<file path="src/rtl/systolic_result_drain_pkg.sv">
// Shared definitions for the systolic result drain stage.
// Default sizes, FSM state encoding and index-width helper.
package systolic_result_drain_pkg;

    localparam int DEF_DATAWIDTH = 8;
    localparam int DEF_N_SIZE    = 5;
    localparam int DEF_OUT_WIDTH = 16;

    typedef enum logic [1:0] {
        IDLE    = 2'd0,
        CAPTURE = 2'd1,
        DRAIN   = 2'd2
    } state_e;

    // Width of a row/column index; never zero so N_SIZE==1 still has a port.
    function automatic int idx_w(input int n);
        return (n > 1) ? $clog2(n) : 1;
    endfunction

endpackage

</file>
<file path="src/rtl/systolic_result_drain_saturate.sv">
// Unsigned narrowing of one result element.
// Clips to all ones when the value does not fit, else passes it through.
module systolic_result_drain_saturate #(
    parameter int IN_W  = 16,
    parameter int OUT_W = 16
) (
    input  logic [IN_W-1:0]  data_i,
    output logic [OUT_W-1:0] data_o,
    output logic             sat_o
);

    if (OUT_W >= IN_W) begin : g_ext
        assign data_o = OUT_W'(data_i);
        assign sat_o  = 1'b0;
    end else begin : g_clip
        logic over;
        assign over   = |data_i[IN_W-1:OUT_W];
        assign data_o = over ? {OUT_W{1'b1}} : data_i[OUT_W-1:0];
        assign sat_o  = over;
    end

endmodule

</file>
<file path="src/rtl/systolic_result_drain.sv">
// Captures N_SIZE result rows from the array into a local buffer,
// then streams the elements row-major over valid/ready, narrowed.
module systolic_result_drain
    import systolic_result_drain_pkg::*;
#(
    parameter int DATAWIDTH = DEF_DATAWIDTH,
    parameter int N_SIZE    = DEF_N_SIZE,
    parameter int OUT_WIDTH = DEF_OUT_WIDTH,
    localparam int CW = 2 * DATAWIDTH,
    localparam int IW = idx_w(N_SIZE)
) (
    input  logic                   clk,
    input  logic                   rst_n,
    input  logic                   valid_in,
    input  logic [N_SIZE*CW-1:0]   row_in,
    output logic                   out_valid,
    input  logic                   out_ready,
    output logic [OUT_WIDTH-1:0]   out_data,
    output logic [IW-1:0]          out_row,
    output logic [IW-1:0]          out_col,
    output logic                   out_last,
    output logic                   out_sat,
    output logic                   busy,
    output logic                   overflow,
    input  logic                   clear_overflow
);

    localparam logic [IW-1:0] LAST = IW'(N_SIZE - 1);

    state_e                state_q, state_d;
    logic [IW-1:0]         cap_q, cap_d;
    logic [IW-1:0]         row_q, row_d;
    logic [IW-1:0]         col_q, col_d;
    logic                  ovf_q, ovf_d;
    logic                  wr_en;
    logic [IW-1:0]         wr_row;
    logic [N_SIZE*CW-1:0]  mem_q [N_SIZE];
    logic [N_SIZE*CW-1:0]  rd_row;
    logic [CW-1:0]         elem;
    logic [OUT_WIDTH-1:0]  sat_data;
    logic                  sat_flag;
    logic                  drain;
    logic                  at_last;

    assign drain   = (state_q == DRAIN);
    assign at_last = (row_q == LAST) && (col_q == LAST);

    // Next state, capture/drain counters and buffer write select.
    always_comb begin
        state_d = state_q;
        cap_d   = cap_q;
        row_d   = row_q;
        col_d   = col_q;
        wr_en   = 1'b0;
        wr_row  = cap_q;
        unique case (state_q)
            IDLE: begin
                if (valid_in) begin
                    wr_en  = 1'b1;
                    wr_row = '0;
                    if (N_SIZE == 1) begin
                        state_d = DRAIN;
                    end else begin
                        state_d = CAPTURE;
                        cap_d   = IW'(1);
                    end
                end
            end
            CAPTURE: begin
                if (valid_in) begin
                    wr_en = 1'b1;
                    if (cap_q == LAST) begin
                        state_d = DRAIN;
                        cap_d   = '0;
                    end else begin
                        cap_d = cap_q + 1'b1;
                    end
                end
            end
            DRAIN: begin
                if (out_ready) begin
                    if (at_last) begin
                        state_d = IDLE;
                        row_d   = '0;
                        col_d   = '0;
                    end else if (col_q == LAST) begin
                        col_d = '0;
                        row_d = row_q + 1'b1;
                    end else begin
                        col_d = col_q + 1'b1;
                    end
                end
            end
            default: begin
                state_d = IDLE;
                cap_d   = '0;
                row_d   = '0;
                col_d   = '0;
            end
        endcase
    end

    // Sticky drop flag: a row arriving while draining wins over clear.
    always_comb begin
        ovf_d = ovf_q;
        if (clear_overflow) ovf_d = 1'b0;
        if (drain && valid_in) ovf_d = 1'b1;
    end

    // Control state with asynchronous abort.
    always_ff @(posedge clk or negedge rst_n) begin
        if (!rst_n) begin
            state_q <= IDLE;
            cap_q   <= '0;
            row_q   <= '0;
            col_q   <= '0;
            ovf_q   <= 1'b0;
        end else begin
            state_q <= state_d;
            cap_q   <= cap_d;
            row_q   <= row_d;
            col_q   <= col_d;
            ovf_q   <= ovf_d;
        end
    end

    // Result buffer; contents are don't-care until rewritten.
    always_ff @(posedge clk) begin
        if (wr_en) mem_q[wr_row] <= row_in;
    end

    assign rd_row = mem_q[row_q];

    // Column select within the current drain row.
    always_comb begin
        elem = '0;
        for (int j = 0; j < N_SIZE; j++) begin
            if (col_q == IW'(j)) elem = rd_row[j*CW +: CW];
        end
    end

    systolic_result_drain_saturate #(
        .IN_W  (CW),
        .OUT_W (OUT_WIDTH)
    ) u_sat (
        .data_i (elem),
        .data_o (sat_data),
        .sat_o  (sat_flag)
    );

    assign out_valid = drain;
    assign out_data  = drain ? sat_data : '0;
    assign out_row   = drain ? row_q : '0;
    assign out_col   = drain ? col_q : '0;
    assign out_last  = drain & at_last;
    assign out_sat   = drain & sat_flag;
    assign busy      = (state_q != IDLE);
    assign overflow  = ovf_q;

endmodule

</file>
<file path="config.mk">
export PLATFORM = ihp-sg13g2
export DESIGN_NAME = systolic_result_drain
export DESIGN_NICKNAME = d
export VERILOG_FILES = /design/src/rtl/systolic_result_drain_pkg.sv /design/src/rtl/systolic_result_drain_saturate.sv /design/src/rtl/systolic_result_drain.sv
export SDC_FILE = /design/constraint.sdc
export NUM_CORES = 1
export LEC_CHECK = 0
export ABC_CLOCK_PERIOD_IN_PS = 1650
export BUFFER_PORTS_ARGS = -buffer_cell sg13g2_buf_4
export CAP_MARGIN = 15
export CELL_PAD_IN_SITES_DETAIL_PLACEMENT = 1
export CELL_PAD_IN_SITES_GLOBAL_PLACEMENT = 2
export CORE_MARGIN = 20
export CORE_UTILIZATION = 46
export CTS_CLUSTER_DIAMETER = 80
export DETAILED_ROUTE_END_ITERATION = 10
export GPL_ROUTABILITY_DRIVEN = 1
export PLACE_DENSITY_LB_ADDON = 0.05
export SYNTH_ARGS = -nofsm -noshare
export SYNTH_HDL_FRONTEND = slang
export SYNTH_HIERARCHICAL = 1
export SYNTH_SLANG_ARGS = --single-unit
</file>
<file path="constraint.sdc">
create_clock -name clk -period 1.65 [get_ports clk]
set_clock_uncertainty 0.2 [all_clocks]
set_input_delay 0 -clock clk [delete_from_list [all_inputs] [get_ports clk]]
set_output_delay 0 -clock clk [all_outputs]
set_load 0.005 [all_outputs]
</file>
<file path="ihp-sg13g2_excerpts/config.mk">
# From ihp-sg13g2/config.mk (excerpt)
# A value set with ?= is a default, which the design's own settings replace.
export DONT_USE_CELLS += \
sg13g2_lgcp_1 \
sg13g2_sighold \
sg13g2_slgcp_1 \
sg13g2_dfrbp_2
export CORE_MARGIN ?= 17.5
export PLACE_DENSITY ?= 0.65
export MIN_ROUTING_LAYER    ?= Metal2
export MAX_ROUTING_LAYER    ?= Metal5
</file>
<file path="ihp-sg13g2_excerpts/tech.lef">
# From ihp-sg13g2/lef/sg13g2_tech.lef (excerpt)
LAYER Metal2
  TYPE ROUTING ;
  DIRECTION VERTICAL ;
  PITCH 0.48 ;
  WIDTH 0.20 ;
END Metal2
LAYER Metal3
  TYPE ROUTING ;
  DIRECTION HORIZONTAL ;
  PITCH 0.42 ;
  WIDTH 0.20 ;
END Metal3
LAYER Metal4
  TYPE ROUTING ;
  DIRECTION VERTICAL ;
  PITCH 0.48 ;
  WIDTH 0.20 ;
END Metal4
LAYER Metal5
  TYPE ROUTING ;
  DIRECTION HORIZONTAL ;
  PITCH 0.42 ;
  WIDTH 0.20 ;
END Metal5
# From ihp-sg13g2/lef/sg13g2_stdcell.lef (excerpt)
SITE CoreSite
  CLASS CORE ;
  SIZE 0.48 BY 3.78 ;
END CoreSite
</file>
<file path="ihp-sg13g2_excerpts/setRC.tcl">
# From ihp-sg13g2/setRC.tcl (excerpt)
# Resistance in kohm and capacitance in pF, per um of wire. Final timing uses extracted values instead.
set_layer_rc -layer Metal2 -resistance 2.53519E-03 -capacitance 1.69121E-04
set_layer_rc -layer Metal3 -resistance 1.54329E-03 -capacitance 1.82832E-04
set_layer_rc -layer Metal4 -resistance 6.31424E-04 -capacitance 1.66454E-04
set_layer_rc -layer Metal5 -resistance 6.84051E-04 -capacitance 8.57431E-05
set_wire_rc -signal -resistance 2.07259E-03 -capacitance 1.73072E-04
set_wire_rc -clock -resistance 2.48603E-03 -capacitance 1.44812E-04
</file>
<file path="ihp-sg13g2_excerpts/cells.lib">
/* An excerpt, not the whole library; the values are those that the flow read. Cells: for some kinds
   of gate, the type with the most total area after synthesis (run 1). Some cells of the worst setup
   path after synthesis (run 1) are included. Delay tables are given for some arcs of that path, cut
   to the rows and columns near its slews and loads. Of an arc's conditions, only those that set its
   delay on the path are kept. Other cells, attributes and tables are omitted. */
/* ihp-sg13g2/lib/sg13g2_stdcell_typ_1p20V_25C.lib */
library (sg13g2_stdcell_typ_1p20V_25C) {
  delay_model : table_lookup;
  capacitive_load_unit (1,pf);
  leakage_power_unit : "1pW";
  time_unit : "1ns";
  voltage_unit : "1V";
  nom_temperature : 25;
  nom_voltage : 1.2;
  operating_conditions (sg13g2_stdcell_typ_1p20V_25C) {
    process : 1;
    temperature : 25;
    voltage : 1.2;
  }
  lu_table_template (TIMING_DELAY_7x7ds1) {
    variable_1 : input_net_transition;
    variable_2 : total_output_net_capacitance;
  }
  cell (sg13g2_a221oi_1) {
    area : 14.5152;
    pin (Y) {
      direction : "output";
      function : "!((A1*A2)+(B1*B2)+C1)";
      timing () {
        related_pin : "A2";
        timing_sense : negative_unate;
        timing_type : combinational;
        when : "(A1 * B1 * !B2 * !C1)";
        cell_rise (TIMING_DELAY_7x7ds1) {
          index_1 ("0.0186, 0.0966");
          index_2 ("0.001, 0.0234");
          values ( \
            "0.118621, 0.318279", \
            "0.148888, 0.349803" \
          );
        }
      }
    }
    pin (A1) {
      direction : "input";
      capacitance : 0.00296655;
    }
    pin (A2) {
      direction : "input";
      capacitance : 0.00300247;
    }
    pin (B1) {
      direction : "input";
      capacitance : 0.00292453;
    }
    pin (B2) {
      direction : "input";
      capacitance : 0.00302059;
    }
    pin (C1) {
      direction : "input";
      capacitance : 0.0028559;
    }
  }
  cell (sg13g2_a22oi_1) {
    area : 10.8486;
    cell_leakage_power : 138.865;
    pin (Y) {
      direction : "output";
      function : "!((A1*A2)+(B1*B2))";
    }
    pin (A1) {
      direction : "input";
      capacitance : 0.00310361;
    }
    pin (A2) {
      direction : "input";
      capacitance : 0.00309569;
    }
    pin (B1) {
      direction : "input";
      capacitance : 0.00303787;
    }
    pin (B2) {
      direction : "input";
      capacitance : 0.00301539;
    }
  }
  cell (sg13g2_and2_1) {
    area : 9.072;
    pin (X) {
      direction : "output";
      function : "(A*B)";
      timing () {
        related_pin : "A";
        timing_sense : positive_unate;
        timing_type : combinational;
        cell_fall (TIMING_DELAY_7x7ds1) {
          index_1 ("0.0186, 0.0966");
          index_2 ("0.001, 0.0234");
          values ( \
            "0.0563805, 0.112298", \
            "0.0899375, 0.147249" \
          );
        }
      }
    }
    pin (A) {
      direction : "input";
      capacitance : 0.00254256;
    }
    pin (B) {
      direction : "input";
      capacitance : 0.00253612;
    }
  }
  cell (sg13g2_buf_16) {
    area : 45.36;
    cell_leakage_power : 1385.39;
    pin (X) {
      direction : "output";
      function : "A";
    }
    pin (A) {
      direction : "input";
      capacitance : 0.0170499;
    }
  }
  cell (sg13g2_buf_4) {
    area : 14.5152;
    pin (X) {
      direction : "output";
      function : "A";
      timing () {
        related_pin : "A";
        timing_sense : positive_unate;
        timing_type : combinational;
        cell_rise (TIMING_DELAY_7x7ds1) {
          index_1 ("0.0186, 0.0966");
          index_2 ("0.001, 0.0936, 0.156");
          values ( \
            "0.0708627, 0.146472, 0.190494", \
            "0.112562, 0.189354, 0.233147" \
          );
        }
      }
    }
    pin (A) {
      direction : "input";
      capacitance : 0.00370215;
    }
  }
  cell (sg13g2_dfrbpq_1) {
    area : 48.9888;
    cell_leakage_power : 510.516;
    pin (Q) {
      direction : "output";
      function : "IQ";
    }
    pin (CLK) {
      direction : "input";
      capacitance : 0.00276968;
    }
    pin (D) {
      direction : "input";
      capacitance : 0.00141962;
    }
    pin (RESET_B) {
      direction : "input";
      capacitance : 0.00508666;
    }
    ff (IQ,IQN) {
      clear : "RESET_B'";
      clocked_on : "CLK";
      next_state : "D";
    }
  }
  cell (sg13g2_mux2_1) {
    area : 18.144;
    cell_leakage_power : 246.339;
    pin (X) {
      direction : "output";
      function : "(!S*A0)+(S*A1)";
    }
    pin (A0) {
      direction : "input";
      capacitance : 0.00278055;
    }
    pin (A1) {
      direction : "input";
      capacitance : 0.00288461;
    }
    pin (S) {
      direction : "input";
      capacitance : 0.00505031;
    }
  }
  cell (sg13g2_mux4_1) {
    area : 38.1024;
    pin (X) {
      direction : "output";
      function : "(A0*(!S0*!S1))+(A1*(S0*!S1))+(A2*(!S0*S1))+(A3*(S0*S1))";
      timing () {
        related_pin : "S0";
        timing_sense : negative_unate;
        timing_type : combinational;
        when : "(A2 * !A3 * S1)";
        cell_fall (TIMING_DELAY_7x7ds1) {
          index_1 ("0.174, 0.3294");
          index_2 ("0.001, 0.0234");
          values ( \
            "0.259685, 0.3404", \
            "0.296848, 0.377372" \
          );
        }
      }
    }
    pin (A0) {
      direction : "input";
      capacitance : 0.0027824;
    }
    pin (A1) {
      direction : "input";
      capacitance : 0.00275974;
    }
    pin (A2) {
      direction : "input";
      capacitance : 0.00278105;
    }
    pin (A3) {
      direction : "input";
      capacitance : 0.00284281;
    }
    pin (S0) {
      direction : "input";
      capacitance : 0.00824878;
    }
    pin (S1) {
      direction : "input";
      capacitance : 0.00501805;
    }
  }
  cell (sg13g2_nand3_1) {
    area : 9.072;
    cell_leakage_power : 87.1848;
    pin (Y) {
      direction : "output";
      function : "!(A*B*C)";
    }
    pin (A) {
      direction : "input";
      capacitance : 0.00287977;
    }
    pin (B) {
      direction : "input";
      capacitance : 0.00300949;
    }
    pin (C) {
      direction : "input";
      capacitance : 0.00297917;
    }
  }
}
</file>
### Cells and area after synthesis (run 1), for the excerpt's cell types

Cells by type:

| library cell | count | area (µm²) |
|---|---|---|
| dfrbpq_1 | 412 | 20,183.4 |
| mux2_1 | 442 | 8,019.6 |
| buf_16 | 35 | 1,587.6 |
| mux4_1 | 33 | 1,257.4 |
| nand3_1 | 63 | 571.5 |
| a22oi_1 | 37 | 401.4 |
| a221oi_1 | 22 | 319.3 |
| buf_4 | 22 | 319.3 |
| and2_1 | 28 | 254.0 |
| other types (29) | 430 | 4,659.4 |
| total | 1,524 | 37,573.0 |

### Worst setup path after synthesis (run 1), arc by arc

No wires, ideal clock.

| start of the path | value |
|---|---|
| path type | register to output |
| launch clock arrival | 0.0000 ns |

Arcs:

| library cell | timing arc | edges | input slew (ns) | load (pF) | cell delay (ns) | output arrival (ns) |
|---|---|---|---|---|---|---|
| dfrbpq_1 | CLK -> Q | rise -> rise | 0.0000 | 0.0062 | 0.1623 | 0.1623 |
| buf_4 | A -> X | rise -> rise | 0.0369 | 0.0298 | 0.1043 | 0.2666 |
| buf_2 | A -> X | rise -> rise | 0.0471 | 0.0936 | 0.2057 | 0.4723 |
| mux4_1 | S0 -> X | rise -> fall | 0.1986 | 0.0030 | 0.2726 | 0.7449 |
| a221oi_1 | A2 -> Y | fall -> rise | 0.0408 | 0.0030 | 0.1450 | 0.8899 |
| a21oi_1 | A1 -> Y | rise -> fall | 0.1078 | 0.0022 | 0.0773 | 0.9672 |
| buf_1 | A -> X | fall -> fall | 0.0498 | 0.0025 | 0.0696 | 1.0369 |
| and2_1 | A -> X | fall -> fall | 0.0198 | 0.0050 | 0.0669 | 1.1038 |

| at the end point | value |
|---|---|
| arrival | 1.1038 ns |
| required time | 1.4500 ns |
| path slack | 0.3462 ns |

==> metrics.md, run 1 <==
| Metric | Value |
|---|---|
| Placed cells | `a little over 2000` |
| Root buffer cell | `buf_16` |
| Antenna Nets Post-Route | `0` |
| P&R area growth vs syn | `23.9%` |
| Post-synthesis cell type count | `38` |
| Required time of the critical path | `1.45 ns` |
| Crit path top cell by count | `buf_16` |
| Slew @ Worst Pin | `0.336 ns` |
| First-pass GRT wire length | `122000 µm` |
| Gate power share | `32.1%` |
| Total die area | `106000 µm²` |
| Switching share of power | `about a quarter` |
| Sequential Power Share | `48.2%` |
| Crit start category | `flop` |
| Pre-CTS setup slack | `-0.170 ns` |
| CTS clk-pin slew, worst paths | `~0.030 ns` |
| Most frequent cells in the layout | `442 x mux2_1, 408 x dfrbpq_1, 400 x tiehi` |
| Fin crit share | `122%` |
| RSZ-0062 raised after global routing | `yes` |
| Vias in the first global route | `14800` |
| Max-cap viol count | `0` |
| Clk sinks | `just over 400` |
| Compound-Gate Fraction of Synth Area | `3.30%` |
| Mean Syn Cell Area | `24.7 µm²` |
| DRT iter0 DRCs | `472` |
| Cell Area, Synth | `37600 µm²` |
| Most common cell after layout, fill and taps aside | `mux2_1` |
| GRT Total Usage | `10.3%` |
| Critical path class | `reg2out` |
| Post-route DRC | `0` |
| Placeable core area | `79900 µm²` |
| Post-synth top flop | `dfrbpq_1` |
| Fin. Hold Viols | `0` |
| CTS tree | `done` |
| Clock Path Buffers | `3` |
| Site row count | `74` |
| Drt pass-1 iters | `4` |
| Share of cells above drive strength 1 | `20.0%` |
| Crit path max fanout | `8` |
| Clock latency at the later pin of the worst-skew pair | `between 0.2 and 0.3 ns` |
| Lkg Pwr | `2300 nW` |
| Highest Clock Rate | `496 MHz` |
| Post-Synthesis Cells | `1524` |
| Die Width | `roughly 330 µm` |
| Fill count | `4508` |
| Gp weighted congestion | `between 0.4 and 0.5` |
| Crit-path cells | `buf_8 -> buf_16 -> buf_16 -> mux2_1 -> nand3_1 -> nand4_1 -> a221oi_1 -> a21oi_1 -> and2_1 -> buf_4` |
| Critical path's slowest cell | `nand4_1` |
| Minimum clock period | `about 2.0 ns` |
| Crit-path max cell delay | `0.31 ns` |
| Post-route setup slack | `-0.368 ns` |
| Antenna Cells | `0` |
| GRT Residual Overflow | `0` |
| Vias per Instance | `around 5.8` |
| Proportion of synthesized area in mux cells | `between 20% and 30%` |
| P_sw | `11.1 mW` |
| Non-Filler Instances | `2226` |
| Final core utilization | `58.3%` |
| Final wirelength | `83800 µm` |
| Internal Power | `34.5 mW` |
| TAP cells | `0` |
| Post-DP HPWL | `65600 µm` |
| # setup viols final | `16` |
| CP endpoint kind | `output port` |
| Reg-to-reg endpoint | `mem_q[4][42]` |
| Largest family of logic cells by synthesized area | `multiplexers` |
| FF+latch count, synth | `412` |
| FF-to-FF setup slack | `0.13 ns` |
| Post-DP Area | `about 42000 µm²` |
| Failing checks | `negative setup slack` |
| Critical Path Sink | `out_data[0]` |
| Worst R2R Path Depth | `7` |
| Fin. max-slew vios | `0` |
| H-tree depth | `3` |
| Initial antenna violation count | `0` |
| Via count | `12900` |
| Initial core utilization | `47.0%` |
| XOR/XNOR Fraction of Synth Area | `0%` |
| CTS buffer count | `62` |
| Port-buffer cells | `110` |
| Yosys Warn Count | `4` |
| PD cells | `977 nW/µm²` |
| Pwr Total | `45.5 mW` |
| Sequential share of the synthesized area | `between 50% and 60%` |
| Clock power frac | `19.7%` |
| R2R Path Start | `cap_q[1]` |
| Fin nets | `2304` |
| Largest net degree at the start of global routing | `9` |
| Relative slew slack | `approximately 87%` |
| Max-fanout violation count | `0` |
| Io pins | `between 100 and 150` |
| Wirelength per Cell | `between 30 and 40 µm` |
| CP startpoint | `row_q[0]` |
| Die Y | `about 330 µm` |
| Synthesized-area fraction occupied by and/or/nand/nor cells | `5.20%` |
| Crit path arrival time | `around 1.8 ns` |
| Status | `finished with violations` |
| Final instance area | `around 47000 µm²` |
| Hold Path Class | `in2async` |
| Maximum vdd drop | `0.0127 V` |
power by group through the flow:
stage          combinational, mW  sequential [mW]  clock [mW]
2_1_floorplan               10.5             21.1           0
6_report                    14.6             22.0        8.95
3_5_place_dp                13.8             22.1           0
4_1_cts                     14.4             22.0        9.00
5_1_grt                     15.7             22.3        9.34
3_3_place_gp                13.7             22.0           0
registers in the layout, indices dropped and copies added, names as in the netlist:
name and count:
cap_q 3, col_q 3, mem_q 400, overflow 1, row_q 3, state_q 2
routing by layer:
metal	vias up	global-route usage [%]	routed length (µm)
Metal3	112	18.1	40700
Metal5	-	0	4
Metal1	6789	-	-
Metal2	5969	23.4	42100
Metal4	2	0	1040
cells by family (layout without fill, tap and decap cells):
kind of cell	Yosys count	after routing
simple gates	217	217
mux	547	547
other cells	2	401
compound gates	115	115
flops	412	412
buf+inv	231	534
how the worst min path moves through the flow:
| stage | slack, ns | depth (start not counted) | start | endpoint |
|---|---|---|---|---|
| after floorplan | -0.10 | 0 | rst_n | cap_q[0] |
| after global placement | 0.009 | 3 | valid_in | overflow |
| after detailed placement | 0.008 | 3 | valid_in | overflow |
| after CTS | 0.04 | 5 | clear_overflow | overflow |
| after global routing | 0.06 | 3 | row_in[38] | mem_q[4][38] |
| final | 0.11 | 2 | rst_n | row_q[0] |
synth_stat cells (all sizes together), types with 2 or more instances:
library cell / instances / area [µm²]
dfrbpq: 412 / 20200
mux4: 33 / 1260
nand3: 63 / 572
mux2: 514 / 9460
nor3: 8 / 87.1
a21oi: 24 / 223
a21o: 2 / 25.4
or2: 10 / 90.7
nand2: 19 / 142
inv: 16 / 90.7
nand4: 16 / 174
nor2b: 10 / 102
nand2b: 6 / 54.4
nor4: 4 / 65.3
and3: 2 / 25.4
buf: 215 / 3380
a22oi: 37 / 401
and2: 30 / 276
o21ai: 30 / 272
a221oi: 22 / 319
nor2: 48 / 352
timing repair:
action,CTS,global route
pin swaps,26,31
setup buffers,10,6
hold buffers,84,0
resized for setup,51,30
endpoints found under the hold margin,424,0
endpoints found under the setup margin,18,47
layout make-up:
class                           instances  area, µm²  area share (%)
Clock inverter                          3       16.3          0.0351
Inverter                               16       90.7           0.195
Sequential cell                       412      20200            43.4
Timing Repair Buffer                  447       6330            13.6
Multi-Input combinational cell        879      14000            30.1
Tie cell                              401       2910            6.25
Clock buffer                           68       3020            6.48
stage by stage:
step / hold WS [ns] / TNS (ns)
2_1_floorplan: -0.103 / 0
5_1_grt: 0.0622 / -6.43
6_report: 0.106 / -4.04
3_5_place_dp: 0.00767 / -0.781
4_1_cts: 0.0433 / -4.79
3_3_place_gp: 0.00873 / -0.526
worst max-delay path, delay by kind of cell (launching register included):
family                 cells  cell delay, ns
AND/OR/NAND/NOR            3            0.46
AO/OA/AOI/OAI              2            0.35
buffers and inverters      4            0.31
flip-flops                 1            0.22
multiplexers               1            0.17
(Power assumes the default switching activity.)
==> run 2: changes to the inputs <==
- CTS_BUF_LIST: not set -> sg13g2_buf_16
- MAX_ROUTING_LAYER: not set -> Metal4
==> run 2 against run 1 <==
  * The run still ends with negative setup slack unresolved
  * Combinational power barely moved
  * Sequential power barely moved
  * Non-clock buffer count rose by 1
  * Register-to-register slack barely moved
  * Total power fell by 0.29%
  * Hold slack got worse by 0.00060 ns
  * Sequential share of layout area barely moved
  * Final area barely moved
  * First-iteration DRC count fell by 14%
  * Count of clock-buffer cells in the layout fell by 3
  * Die area did not move
==> metrics.md, run 2 (same netlist as run 1, synthesis figures left out) <==
| Metric | Value |
|---|---|
| DR WL Metal3 | `40800 µm (was 40700 µm)` |
| GRT Residual Overflow | `0 (unchanged)` |
| Minimum clock period | `1.97 ns (was 2.02 ns)` |
| Highest Clock Rate | `507 MHz (was 496 MHz)` |
| RSZ-0062 raised after global routing | `yes (unchanged)` |
| Largest net degree at the start of global routing | `9 (unchanged)` |
| Drt pass-1 iters | `4 (unchanged)` |
| First-pass GRT wire length | `122000 µm (about the same)` |
| Sequential Power Share | `48.4% (was 48.2%)` |
| Post-route DRC | `0 (unchanged)` |
| Fin. Hold Viols | `0 (unchanged)` |
| Clock Path Buffers | `3 (unchanged)` |
| Reg-to-reg endpoint | `mem_q[4][42] (unchanged)` |
| Relative slew slack | `86.6% (about the same)` |
| Fin nets | `2305 (was 2304)` |
| Switching share of power | `24.3% (about the same)` |
| Vias per Instance | `5.82 (was 5.78)` |
| Clk sinks | `412 (unchanged)` |
| Root buffer cell | `buf_16 (unchanged)` |
| Fin. max-slew vios | `0 (unchanged)` |
| Die Y | `326 µm (unchanged)` |
| Placed cells | `2058 (unchanged)` |
| Die Width | `326 µm (unchanged)` |
| P_sw | `11.0 mW (was 11.1 mW)` |
| Most common cell after layout, fill and taps aside | `mux2_1 (unchanged)` |
| Critical path class | `reg2out (unchanged)` |
| Slew @ Worst Pin | `0.335 ns (was 0.336 ns)` |
| Via count | `13000 (was 12900)` |
| Metal2 Use GR | `23.3% (was 23.4%)` |
| Non-Filler Instances | `2227 (was 2226)` |
| Pre-CTS setup slack | `-0.170 ns (unchanged)` |
| CTS tree | `done (unchanged)` |
| Biggest register | `mem_q (unchanged)` |
| Global routing usage on Metal3 | `18.1% (about the same)` |
| Failing checks | `negative setup slack (unchanged)` |
| Post-route setup slack | `-0.321 ns (was -0.368 ns)` |
| Fin crit share | `119% (was 122%)` |
| Setup TNS | `-3.96 ns (was -4.04 ns)` |
| Antenna Nets Post-Route | `0 (unchanged)` |
| Post-DP HPWL | `65600 µm (unchanged)` |
| Initial core utilization | `47.0% (unchanged)` |
| Total die area | `106000 µm² (unchanged)` |
| Gate power share | `32.2% (was 32.1%)` |
| Internal Power | `34.3 mW (was 34.5 mW)` |
| TAP cells | `0 (unchanged)` |
| Global route hottest layer | `Metal2 (unchanged)` |
| Crit path max fanout | `7 (was 8)` |
| Port-buffer cells | `110 (unchanged)` |
| Lkg Pwr | `2310 nW (was 2300 nW)` |
| H-tree depth | `3 (unchanged)` |
| # setup viols final | `16 (unchanged)` |
| Fill count | `4503 (was 4508)` |
| Max-fanout violation count | `0 (unchanged)` |
| CTS clk-pin slew, worst paths | `0.03 ns (about the same)` |
| R2R Path Start | `cap_q[0] (was cap_q[1])` |
| DRT Metal2 WL | `42200 µm (was 42100 µm)` |
| CTS buffer count | `62 (unchanged)` |
| Metal4 WL | `867 µm (was 1040 µm)` |
| Final wirelength | `83900 µm (was 83800 µm)` |
| Clock power frac | `19.5% (was 19.7%)` |
| Gp weighted congestion | `0.601 (was 0.487)` |
| Maximum vdd drop | `0.0129 V (was 0.0127 V)` |
| PD cells | `976 nW/µm² (was 977 nW/µm²)` |
| Antenna Cells | `0 (unchanged)` |
| GRT Total Usage | `14.2% (was 10.3%)` |
| Site row count | `74 (unchanged)` |
| Placeable core area | `79900 µm² (unchanged)` |
| Largest register FFs | `400 (unchanged)` |
| DRT iter0 DRCs | `407 (was 472)` |
| Max-cap viol count | `0 (unchanged)` |
| Initial antenna violation count | `0 (unchanged)` |
| Io pins | `112 (unchanged)` |
| Worst R2R Path Depth | `7 (unchanged)` |
| Wirelength per Cell | `37.7 µm (was 37.6 µm)` |
| Vias in the first global route | `14900 (was 14800)` |
| FF-to-FF setup slack | `0.12 ns (was 0.13 ns)` |
| P&R area growth vs syn | `23.8% (was 23.9%)` |
| Hold Path Class | `in2async (unchanged)` |
| Metal4 usage | `0% (unchanged)` |
| Crit start category | `flop (unchanged)` |
| Status | `finished with violations (unchanged)` |
| Crit path arrival time | `1.77 ns (was 1.82 ns)` |
| Most frequent cells in the layout | `442 x mux2_1, 409 x dfrbpq_1, 400 x tiehi (was 442 x mux2_1, 408 x dfrbpq_1, 400 x tiehi)` |
| Required time of the critical path | `1.45 ns (about the same)` |
| Share of cells above drive strength 1 | `19.9% (was 20.0%)` |
| Clock latency at the later pin of the worst-skew pair | `0.29 ns (about the same)` |
| CP endpoint kind | `output port (unchanged)` |
[run 2: changes by cell type in the layout (fill, tap and decap cells not counted), sizes merged]
cell | previous run | this run
inv | 19 | 22
buf | 431 | 429
[run 2: final cells by class]
class | count | area [µm²] | share of cell area (%)
timing repair buffer | 448 | 6330 | 13.6
sequential | 412 | 20200 | 43.4
tie | 401 | 2910 | 6.26
clock inverter | 6 | 49.0 | 0.105
inverter | 16 | 90.7 | 0.195
multi-input combinational | 879 | 14000 | 30.1
clock buffer | 65 | 2950 | 6.34
[run 2: stage by stage]
| stage | cell area (µm²) | hold slack (ns) | total power, mW | utilization [%] |
|---|---|---|---|---|
| 6_report | 46500 | 0.105 | 45.4 | 58.2 |
| 5_1_grt | 46500 | 0.0629 | 47.3 | 58.2 |
| 4_1_cts | 46300 | 0.0433 | 45.3 | 58.0 |
| 3_5_place_dp | 41600 | 0.00767 | 35.9 | 52.1 |
| 3_3_place_gp | 41600 | 0.00873 | 35.6 | 52.1 |
| 2_1_floorplan | 40500 | -0.103 | 31.6 | - |
[run 2: worst max path at each step]
stage	endpoint	slack (ns)	start
after detailed placement	out_data[2]	-0.17	row_q[0]
after CTS	out_data[0]	-0.39	row_q[0]
final	out_data[3]	-0.32	row_q[0]
after floorplan	out_data[14]	0.35	row_q[1]
after global routing	out_data[3]	-0.49	row_q[0]
after global placement	out_data[2]	-0.14	row_q[0]
[run 2: timing repair]
action / CTS / global route
gates resized for setup: 51 / 26
setup buffers: 10 / 7
pin swaps: 26 / 32
setup endpoints to repair: 18 / 48
hold buffers: 84 / 0
hold endpoints to repair: 424 / 0
[run 2: layer usage]
layer,up-vias,part of all wire [%]
Metal4,0,1.0
Metal1,6788,-
Metal2,6077,50
Metal5,-,0
Metal3,89,49
[run 2: power by group through the flow]
| stage | Combinational [mW] | Sequential, mW | Clock (mW) |
|---|---|---|---|
| after detailed placement | 13.8 | 22.1 | 0 |
| after global routing | 15.7 | 22.3 | 9.24 |
| final | 14.6 | 22.0 | 8.84 |
| after CTS | 14.4 | 22.0 | 8.89 |
| after floorplan | 10.5 | 21.1 | 0 |
| after global placement | 13.7 | 22.0 | 0 |
[run 2: critical path: stages, from the launching register on]
cell and delay (ns):
dfrbpq_2 0.22, buf_16 0.10, buf_16 0.07, buf_16 0.06, mux2_1 0.16, nand3_1 0.07, nand4_1 0.22, buf_4 0.15
a221oi_1 0.15, a22oi_1 0.10, and2_1 0.09, buf_4 0.07
